===== src/rtl/parity_frame_scheduler.sv =====
// Round-robin arbiter between two requesters that serializes the granted word
// LSB first and reports its parity with a one-cycle done pulse.
module parity_frame_scheduler #(
    parameter int WIDTH = 8
) (
    input  logic             clk,
    input  logic             reset,
    input  logic             req0_valid_i,
    input  logic [WIDTH-1:0] req0_data_i,
    output logic             req0_ready_o,
    input  logic             req1_valid_i,
    input  logic [WIDTH-1:0] req1_data_i,
    output logic             req1_ready_o,
    output logic             ser_bit_o,
    output logic             ser_valid_o,
    output logic             ser_last_o,
    output logic             done_o,
    output logic             done_id_o,
    output logic             done_parity_o,
    output logic             busy_o
);

    localparam int CW = $clog2(WIDTH);
    localparam logic [CW-1:0] CNT_LOAD = CW'(WIDTH - 1);
    localparam logic [CW-1:0] CNT_ZERO = {CW{1'b0}};
    localparam logic [CW-1:0] CNT_ONE  = CW'(1);

    typedef enum logic [1:0] {
        IDLE  = 2'd0,
        SHIFT = 2'd1,
        DONE  = 2'd2
    } state_t;

    state_t           state_q;
    logic [WIDTH-1:0] shreg_q;
    logic [CW-1:0]    cnt_q;
    logic             par_q;
    logic             id_q;
    logic             last_grant_q;
    logic             done_id_q;
    logic             done_parity_q;
    logic             ser_bit_q;
    logic             ser_valid_q;
    logic             ser_last_q;
    logic             done_q;
    logic             busy_q;

    logic             grant0_s;
    logic             grant1_s;
    logic [WIDTH-1:0] grant_data_s;

    // Fold one serialized bit into the running parity.
    function automatic logic parity_step(input logic acc, input logic b);
        return acc ^ b;
    endfunction

    // Grant selection: only in IDLE, never under reset, round-robin on a tie.
    always_comb begin
        grant0_s = 1'b0;
        grant1_s = 1'b0;
        if (reset || (state_q != IDLE)) begin
            grant0_s = 1'b0;
            grant1_s = 1'b0;
        end else if (req0_valid_i && req1_valid_i) begin
            if (last_grant_q) begin
                grant0_s = 1'b1;
            end else begin
                grant1_s = 1'b1;
            end
        end else if (req0_valid_i) begin
            grant0_s = 1'b1;
        end else if (req1_valid_i) begin
            grant1_s = 1'b1;
        end else begin
            grant0_s = 1'b0;
            grant1_s = 1'b0;
        end
    end

    // Data mux for the granted requester.
    always_comb begin
        grant_data_s = {WIDTH{1'b0}};
        if (grant1_s) begin
            grant_data_s = req1_data_i;
        end else begin
            grant_data_s = req0_data_i;
        end
    end

    // Main FSM; strobes are registered so they line up with the state they describe.
    always_ff @(posedge clk) begin
        if (reset) begin
            state_q       <= IDLE;
            shreg_q       <= {WIDTH{1'b0}};
            cnt_q         <= CNT_ZERO;
            par_q         <= 1'b0;
            id_q          <= 1'b0;
            last_grant_q  <= 1'b1;
            done_id_q     <= 1'b0;
            done_parity_q <= 1'b0;
            ser_bit_q     <= 1'b0;
            ser_valid_q   <= 1'b0;
            ser_last_q    <= 1'b0;
            done_q        <= 1'b0;
            busy_q        <= 1'b0;
        end else begin
            case (state_q)
                IDLE: begin
                    if (grant0_s || grant1_s) begin
                        shreg_q      <= grant_data_s;
                        par_q        <= 1'b0;
                        cnt_q        <= CNT_LOAD;
                        id_q         <= grant1_s;
                        last_grant_q <= grant1_s;
                        state_q      <= SHIFT;
                        ser_valid_q  <= 1'b1;
                        ser_bit_q    <= grant_data_s[0];
                        ser_last_q   <= 1'b0;
                        busy_q       <= 1'b1;
                    end else begin
                        state_q <= IDLE;
                    end
                end
                SHIFT: begin
                    shreg_q <= shreg_q >> 1;
                    par_q   <= parity_step(par_q, shreg_q[0]);
                    if (cnt_q == CNT_ZERO) begin
                        state_q       <= DONE;
                        ser_valid_q   <= 1'b0;
                        ser_bit_q     <= 1'b0;
                        ser_last_q    <= 1'b0;
                        done_q        <= 1'b1;
                        done_id_q     <= id_q;
                        done_parity_q <= parity_step(par_q, shreg_q[0]);
                    end else begin
                        // Preload the strobes for the next bit while shifting.
                        cnt_q      <= cnt_q - CNT_ONE;
                        ser_bit_q  <= shreg_q[1];
                        ser_last_q <= (cnt_q == CNT_ONE);
                    end
                end
                DONE: begin
                    state_q <= IDLE;
                    done_q  <= 1'b0;
                    busy_q  <= 1'b0;
                end
                default: begin
                    state_q     <= IDLE;
                    ser_valid_q <= 1'b0;
                    ser_bit_q   <= 1'b0;
                    ser_last_q  <= 1'b0;
                    done_q      <= 1'b0;
                    busy_q      <= 1'b0;
                end
            endcase
        end
    end

    assign req0_ready_o  = grant0_s;
    assign req1_ready_o  = grant1_s;
    assign ser_bit_o     = ser_bit_q;
    assign ser_valid_o   = ser_valid_q;
    assign ser_last_o    = ser_last_q;
    assign done_o        = done_q;
    assign done_id_o     = done_id_q;
    assign done_parity_o = done_parity_q;
    assign busy_o        = busy_q;

endmodule


===== config.mk =====
export PLATFORM = asap7
export DESIGN_NAME = parity_frame_scheduler
export DESIGN_NICKNAME = d
export VERILOG_FILES = /design/src/rtl/parity_frame_scheduler.sv
export SDC_FILE = /design/constraint.sdc
export NUM_CORES = 1
export LEC_CHECK = 0
export ABC_CLOCK_PERIOD_IN_PS = 430
export BUFFER_PORTS_ARGS = -buffer_cell BUFx2_ASAP7_75t_R
export CAP_MARGIN = 20
export CORE_AREA = 1 1 7.7 7.9
export CORNER = BC
export DETAILED_ROUTE_END_ITERATION = 16
export DIE_AREA = 0 0 8.7 8.9
export GPL_TIMING_DRIVEN = 0
export PLACE_DENSITY = 0.68
export SYNTH_ARGS = -nofsm -noshare
export SYNTH_HDL_FRONTEND = slang
export SYNTH_SLANG_ARGS = --single-unit
export TNS_END_PERCENT = 50

===== constraint.sdc =====
# times in ps, capacitances in fF
create_clock -name clk -period 430 [get_ports clk]
set_input_delay 86 -clock clk [delete_from_list [all_inputs] [get_ports clk]]
set_output_delay 86 -clock clk [all_outputs]
set_load 3 [all_outputs]

# Word-level counts from Yosys, hierarchy flattened
# Index checks and enable logic that the tools add are counted.
[classes] add_sub_neg=1 eq_ne=6 muxes=31 n_bitwise=4 reduce_logical=15
[op_table] op="$mux W1" n=17
[op_table] op="$mux W8" n=2
[op_table] op="$pmux W8 S2" n=1
[op_table] op="$reduce_and A2 Y1" n=6
[op_table] op="$pmux W1 S3" n=3
[op_table] op="$mux W3" n=2
[op_table] op="$ne A2 B2 Y1 const B" n=3
[op_table] op="$pmux W1 S2" n=3
[op_table] op="$pmux W3 S2" n=1
[op_table] op="$reduce_and A3 Y1" n=2
[op_table] op="$pmux W2 S2" n=1
[op_table] op="$reduce_bool A2 Y1" n=2
[op_table] op="$eq A3 B1 Y1 const B" n=1
[op_table] op="$logic_not A3 Y1" n=1
[op_table] op="$not A1 Y1" n=3
[op_table] op="$sub A3 B1 Y3 const B" n=1
[op_table] op="$eq A2 B1 Y1 const B" n=1
[op_table] op="$eq A2 B2 Y1 const B" n=1
[op_table] op="$logic_not A2 Y1" n=1
[op_table] op="$logic_or A1 B1 Y1" n=2
[op_table] op="$mux W2" n=1
[op_table] op="$logic_and A1 B1 Y1" n=1
[op_table] op="$xor A1 B1 Y1" n=1
[word_totals] reg_bits=23 in_bits=20 output_inout_bits=9 elab_cells=70

# Depth between registers and ports, before layout
# Gate-level depths: netlist of run 1.
[depth] depth_word=7 ltp_mapped=7 mapped_depth_nobuf=5

# Worst setup path after synthesis of run 1
# Ideal clock, no wire load.
[synth_path] path_kind="input port to output port" start="input port reset" end="output port req0_ready_o" t_arrival_ps=152.9 t_required_ps=344.0 slack_ps=191.1 stages=4 n_path_buf=1 path_cell_list="INVx2 > AND3x1 > BUFx6f > AND3x4"
[synth_via] elab_chain_cells=2
[synth_rtl] element="start: declaration" line_no="7" text="input logic reset,"
[synth_rtl] element="$logic_or A1 B1 Y1" line_no="61" text="if (reset || (state_q != IDLE)) begin"
[synth_rtl] element="$mux W1" line_no="61"
[synth_rtl] element="end: declaration" line_no="10" text="output logic req0_ready_o,"
# Every way passes these cells.

# Final worst setup path of run 1
# Ends and elaborated chain as after synthesis.

==> results of run 1 <==
-- cells by family (layout without fill, tap and decap cells) --
| group | count (synthesis) | after routing | share of synthesized area |
|---|---|---|---|
| DFF | 23 | 23 | 0.390 |
| and+or+nand+nor | 41 | 41 | 0.219 |
| xor gates and xnor gates | 1 | 1 | 0.00931 |
| AOI/OAI and AO/OA | 47 | 47 | 0.284 |
| buffers and inverters | 26 | 58 | 0.0982 |
-- worst paths after layout --
| kind | from | to | cells after the start |
|---|---|---|---|
| setup / recovery | reset | req0_ready_o | 6 |
| hold / removal | id_q | id_q | 2 |
| setup reg to reg | state_q[0] | ser_last_o | 5 |
| hold reg to reg | id_q | id_q | 2 |
-- stage by stage --
step	hold WS (ps)	cell area, um^2	instances
2_1_floorplan	40.9	17.2	138
3_3_place_gp	42.3	20.7	216
3_5_place_dp	42.8	20.7	216
4_1_cts	44.0	21.0	220
5_1_grt	47.0	21.0	220
6_report	44.4	21.0	220
-- per-layer routing --
metal | up-vias | part of all wire
M7 | - | 0
M6 | 0 | 0
M5 | 0 | 0.032
M4 | 12 | 0.096
M3 | 61 | 0.48
M2 | 665 | 0.39
M1 | 539 | -
-- layout by cell type (no fill, tap or decap), drive strengths merged --
master   n
OAI21    1
OR3      2
XOR2     1
OA211    6
NOR2    12
INV     18
OR4      1
AO21    22
AO32     5
AND3    15
AND2     4
DFFHQN  23
BUF     40
NAND2    7
OA21     7
AOI211   1
AO22     5
-- cell type report --
| class | instances | area [um^2] | area share |
|---|---|---|---|
| Timing Repair Buffer | 28 | 2.04 | 0.0972 |
| Clock buffer | 4 | 0.292 | 0.0139 |
| Inverter | 18 | 0.816 | 0.0389 |
| Multi-Input combinational cell | 89 | 8.82 | 0.420 |
| Buffer | 8 | 0.875 | 0.0416 |
| Tap cell | 50 | 1.46 | 0.0694 |
| Sequential cell | 23 | 6.71 | 0.319 |
-- power groups by stage --
stage               Clock, mW  Combinational, mW  Sequential, mW
CTS                    0.0372             0.0555          0.0980
global route           0.0395             0.0578          0.0986
finish                 0.0368             0.0553          0.0980
global placement            0             0.0548           0.101
detailed placement          0             0.0553           0.101
floorplan                   0             0.0440           0.100
-- tightest hold or removal path, stage by stage, from the launching register on --
cell,delay (ps)
DFFHQNx1,41
OR3x1,12
NAND2x1,5
-- cells in the mapped netlist --
master	count	share of area
AND2x2	4	0.020
AND3x1	14	0.071
AND3x4	1	0.012
AO21x1	22	0.11
AO22x1	4	0.030
AO22x2	1	0.0085
AO32x1	5	0.034
AOI211x1	1	0.010
BUFx2	4	0.017
BUFx6f	4	0.034
DFFHQNx1	23	0.39
INVx1	16	0.041
INVx2	2	0.0068
NAND2x1	6	0.030
NAND2x2	1	0.0085
NOR2x1	12	0.061
OA211x2	6	0.041
OA21x2	7	0.041
OAI21x1	1	0.0068
OR3x1	2	0.010
OR4x1	1	0.0059
XOR2x2	1	0.0093
==> flow_summary.ini, run 1 <==
[worst_setup_path]
cpPeakStageDelay_ps = 23
cp_top_family = buffers and inverters
arrival_ps = 196
crit_type = in2out
cp_cell_sequence = BUFx2 > INVx2 > AND3x1 > BUFx6f > AND3x4 > BUFx2
end_kind = output port
reg2reg_slack_ps = 259
path_buf_inv = 4
cp_common_cell = BUFx2
crit_path_max_fanout = 10
cp_slowest_cell = AND3x1
crit_required_ps = 344
cp-start-kind = input port

[clock_network]
postCtsResizedCells = 0
cts-root-buf = BUFx2
clk_latency_ps = 35
htree_num_levels = 1
cts_buffers = 3
clk_pin_slew_ps = 28
cts_num_sinks = 23
postCtsSetupRepairBufs = 0
cts_buffer_depth = 2
cts_hold_buf = 0
cts_tree = built

[power]
p_sw_uw = 57.1
p_leak_nw = 12.4
internal-power_uw = 133
vdd_drop_max_v = 0.00137
comb_power_share = 0.291
cellPowerDensity_mw_per_mm2 = 9050
power_switching_share = 0.301
seqPwrFrac = 0.515
p_total_uw = 190
clock_power_share = 0.193

[sta]
hold_viol_final = 0
setup_violations = 0
tightestPinTransition_ps = 42.4
setup_tns_ps = 0
fin_skew_ps = 2.72
rsz0062_at_grt = no
report.final.slew_viol_count = 0
layout_setup_ws_ps = 148
min_period_over_period = 0.655
max_freq_mhz = 3550
finalCriticalPeriod_ps = 282
max_slew_margin = 0.867

[finish]
num-fill-cells = 247
reg_top3 = shreg_q: 8 flops, cnt_q: 3 flops, state_q: 2 flops
antenna_cells = 0
fin_util = 0.469
drive_gt1_frac = 0.371
largest_register_ffs = 8
fin_nets = 191
syn_to_final_growth_pct = 22.0
regMostFlops = shreg_q

[global_route]
busiest_layer = M3
grt.m3_usage = 0.110
m2_usage = 0.101
grt.total_usage = 0.0534
grt_pass1_vias = 1318
use_m4 = 0.0296
grt_overflow = 0
grt_pass1_wl_um = 536
grt_start_max_net_pins = 13

[drt]
drt_pass1_iterations = 2
finalWirelength_um = 313
wl_m3_um = 151
drtAntennaViolNets = 0
vias = 1277
drt_iter0_drc = 21
wl_per_cell_um = 1.42
drc = 0
routed_via_density = 5.80
wl_m4_um = 30
drt-m2-wl_um = 121

[synth]
avgSynthCellArea_um2 = 0.125
syn_nets = 158
ys_seq_area_frac = 0.390
synth_area_um2 = 17.2
syn_inst = 138
synth_warnings = 1
synthDistinctLibCells = 22
ys_ff_latch = 23

[die]
rows = 25
dieArea_um2 = 77.4
start_util = 0.384
die_h_um = 8.90
ios = 29
coreArea_um2 = 44.8
die_w_um = 8.70

[min_path]
hold_class = reg2reg

[placed_design]
place_hpwl_um = 255
port-buffer-count = 28
post-place-ws_ps = 150
gp_congestion = 0.488

[outcome]
outcome = complete, no violations

[job]
maxCapViolCount = 0
No activity file was read; power rests on OpenSTA's default activity.
==> inputs of run 2 (changes only) <==
ABC_CLOCK_PERIOD_IN_PS = 240   (was 430)
PLACE_DENSITY = 0.7   (was 0.68)
clock period = 240 ps   (was 430 ps; I/O delays follow)
==> flow_summary.ini, run 2 (synthesis results as in run 1) <==
[die]
coreArea_um2 = 44.8
start_util = 0.384
die_h_um = 8.90
ios = 29
die_w_um = 8.70
dieArea_um2 = 77.4
rows = 25

[finish]
largest_register_ffs = 8
regMostFlops = shreg_q
fin_nets = 191
regArea_um2 = 6.71
stdcell_count = 220
layout_commonest_cell = BUFx2
multi_input_area_um2 = 8.82
antenna_cells = 0
final_cell_mix = 36 x BUFx2, 23 x DFFHQNx1, 22 x AO21x1
reg_top3 = shreg_q: 8 flops, cnt_q: 3 flops, state_q: 2 flops
num-fill-cells = 243
drive_gt1_frac = 0.371
syn_to_final_growth_pct = 22.0

[sta]
max_slew_margin = 0.874
setup_tns_ps = 0
tightestPinTransition_ps = 40.3
finalCriticalPeriod_ps = 225
rsz0062_at_grt = no
min_period_over_period = 0.937
fin_skew_ps = 2.99
report.final.slew_viol_count = 0
hold_viol_final = 0
setup_violations = 0
max_freq_mhz = 4450
layout_setup_ws_ps = 15.1

[global_route]
grt.total_usage = 0.0522
grt_start_max_net_pins = 13
grt_pass1_wl_um = 529
grt_overflow = 0
grt_pass1_vias = 1269

[power]
p_leak_nw = 12.4
cellPowerDensity_mw_per_mm2 = 16200
vdd_drop_max_v = 0.00302

[drt]
wl_per_cell_um = 1.43
routed_via_density = 5.82
drt_iter0_drc = 8
vias = 1281
finalWirelength_um = 314
wl_m3_um = 150
drt-m2-wl_um = 118
drt_pass1_iterations = 2
drtAntennaViolNets = 0
wl_m4_um = 34
drc = 0

[clock_network]
cts_hold_buf = 0
clk_latency_ps = 36
cts_num_sinks = 23
postCtsResizedCells = 0
htree_num_levels = 1
cts_buffer_depth = 2
clk_pin_slew_ps = 28
cts-root-buf = BUFx2
postCtsSetupRepairBufs = 0
cts_buffers = 3
cts_tree = built

[worst_setup_path]
reg2reg_slack_ps = 68
crit_type = reg2out
cp-start-kind = register
arrival_ps = 177
crit_path_max_fanout = 10
reg2reg_depth = 5
end_kind = output port
crit_required_ps = 192

[placed_design]
port-buffer-count = 28
post-place-ws_ps = 36.0
gp_congestion = 0.488
placed_cells = 216
place_hpwl_um = 253

[min_path]
hold_path_depth = 3
hold_class = in2reg

[outcome]
outcome = complete, no violations

[job]
maxCapViolCount = 0
-- run 2: cell counts in the layout (fill, tap and decap cells not counted) --
Identical to the previous run, type by type.
-- run 2: routing by layer --
layer,share of wire,vias to the layer above,GRT usage
M1,-,539,-
M2,0.38,660,0.105
M5,0.032,0,0.0159
M6,0,0,0
M4,0.11,13,0.0264
M7,0,-,0
M3,0.48,69,0.106
-- run 2: cell type report --
type,count,area share
multi-input cells,89,0.420
flip-flops and latches,23,0.319
repair buffers,28,0.0972
well taps,50,0.0694
plain buffers,8,0.0416
inverters,18,0.0389
clock buffers,4,0.0139
-- run 2: path summary, 6_finish.rpt --
| check | to | from |
|---|---|---|
| worst min register to register | id_q | id_q |
| worst min-delay path | shreg_q[3] | req0_data_i[3] |
| worst max register to register | ser_bit_o | state_q[0] |
| worst max-delay path | req0_ready_o | state_q[0] |
-- run 2: power by group --
part	internal, mW	total [mW]	switching [mW]	leakage [nW]
registers	0.165	0.175	0.0105	3.69
clock network	0.0224	0.0664	0.0440	0.174
logic	0.0508	0.0992	0.0485	8.59
total	0.238	0.341	0.103	12.4
-- run 2: metrics by stage --
step	total power, mW	hold WS (ps)	instance area, um^2	utilization
floorplan	0.259	40.9	17.2	-
global placement	0.279	42.9	20.7	0.462
detailed placement	0.281	43.2	20.7	0.462
CTS	0.342	35.5	21.0	0.469
global route	0.351	35.0	21.0	0.469
finish	0.341	35.0	21.0	0.469
-- run 2: worst max-delay path, cell delays in order, from the launching register on --
cell      delay (ps)
DFFHQNx1          55
AND3x1            27
BUFx6f            18
AND3x4            22
BUFx2             17
==> inputs of run 3 (changes only) <==
==> constraint.sdc (replaced) <==
# times in ps, capacitances in fF
create_clock -name clk -period 240 [get_ports clk]
set_input_delay 0 -clock clk [delete_from_list [all_inputs] [get_ports clk]]
set_output_delay 0 -clock clk [all_outputs]
set_load 5 [all_outputs]
==> flow_summary.ini, run 3 (synthesis results as in run 1) <==
[outcome]
outcome = complete, no violations

[die]
coreArea_um2 = 44.8
start_util = 0.384
ios = 29
dieArea_um2 = 77.4
die_h_um = 8.90
rows = 25
die_w_um = 8.70

[finish]
antenna_cells = 0
fin_nets = 212
reg_top3 = shreg_q: 8 flops, cnt_q: 3 flops, state_q: 2 flops
regMostFlops = shreg_q
syn_to_final_growth_pct = 30.9
largest_register_ffs = 8
regArea_um2 = 6.71
multi_input_area_um2 = 8.82
final_cell_mix = 57 x BUFx2, 23 x DFFHQNx1, 22 x AO21x1
drive_gt1_frac = 0.440
num-fill-cells = 240
layout_commonest_cell = BUFx2

[global_route]
grt_pass1_wl_um = 557
grt_pass1_vias = 1383
grt.total_usage = 0.0548
grt_overflow = 0
grt_start_max_net_pins = 13

[power]
vdd_drop_max_v = 0.00300
p_leak_nw = 13.4
p_total_uw = 355
cellPowerDensity_mw_per_mm2 = 15700

[clock_network]
cts-root-buf = BUFx2
cts_num_sinks = 23
postCtsSetupRepairBufs = 0
clk_pin_slew_ps = 28
cts_tree = built
htree_num_levels = 1
postCtsResizedCells = 0
cts_buffer_depth = 2
cts_hold_buf = 21
cts_buffers = 3
clk_latency_ps = 36

[drt]
drc = 0
drt_iter0_drc = 8
drt_pass1_iterations = 2
finalWirelength_um = 329
wl_per_cell_um = 1.37
routed_via_density = 5.68
drtAntennaViolNets = 0
vias = 1368

[sta]
tightestPinTransition_ps = 40.4
min_period_over_period = 0.757
finalCriticalPeriod_ps = 182
setup_violations = 0
max_slew_margin = 0.874
rsz0062_at_grt = no
hold_viol_final = 0
report.final.slew_viol_count = 0
max_freq_mhz = 5510
setup_tns_ps = 0
fin_skew_ps = 2.68

[placed_design]
place_hpwl_um = 253
gp_congestion = 0.488
port-buffer-count = 28

[worst_setup_path]
end_kind = register
cp-start-kind = register
arrival_ps = 211
crit_type = reg2reg
crit_path_max_fanout = 10
crit_required_ps = 269

[min_path]
hold_class = in2reg

[job]
maxCapViolCount = 0
run 3: cell types whose count changed in the layout (fill, tap and decap cells not counted):
| cell | delta |
|---|---|
| BUFx2 | +21 |
run 3: final timing paths:
path,start,endpoint,slack (ps),cells after the start
max reg2reg,state_q[0],shreg_q[1],58,8
min,reset,shreg_q[2],2,4
max,state_q[0],shreg_q[1],58,8
min reg2reg,id_q,id_q,44,2
run 3: final cells by class:
type / instances / area share
Multi-Input combinational cell: 89 / 0.391
Sequential cell: 23 / 0.298
Timing Repair Buffer: 49 / 0.158
Tap cell: 50 / 0.0647
Buffer: 8 / 0.0388
Inverter: 18 / 0.0362
Clock buffer: 4 / 0.0129
run 3: through the flow:
step                      worst slack [ps]  cell area, um^2  hold WS [ps]  utilization  instances
final                                 58.4             22.5          1.97        0.503        241
after global routing                  52.9             22.5          1.53        0.503        241
after CTS                             60.2             22.5         0.836        0.503        241
after detailed placement              65.9             20.7          28.6        0.462        216
after global placement                67.2             20.7          28.2        0.462        216
after floorplan                       79.3             17.2          16.1            -        138
run 3: report_power, final:
part | internal [mW] | switching (mW)
Sequential | 0.165 | 0.0105
Clock | 0.0224 | 0.0442
Combinational | 0.0581 | 0.0547
Total | 0.246 | 0.109
run 3: worst max-delay path, stage by stage (launching register included):
cell and delay [ps]:
DFFHQNx1 54, AND3x1 22, BUFx6f 17, NAND2x2 11, BUFx6f 16, AO21x1 14
BUFx2 13, AO21x1 12, BUFx2 12
run 3: metal layers:
metal | vias up | wire length, um | track usage
M7 | - | 0 | 0
M6 | 0 | 0 | 0
M5 | 0 | 8 | 0.0147
M4 | 13 | 31 | 0.0259
M3 | 57 | 166 | 0.119
M2 | 717 | 122 | 0.105
M1 | 581 | - | -
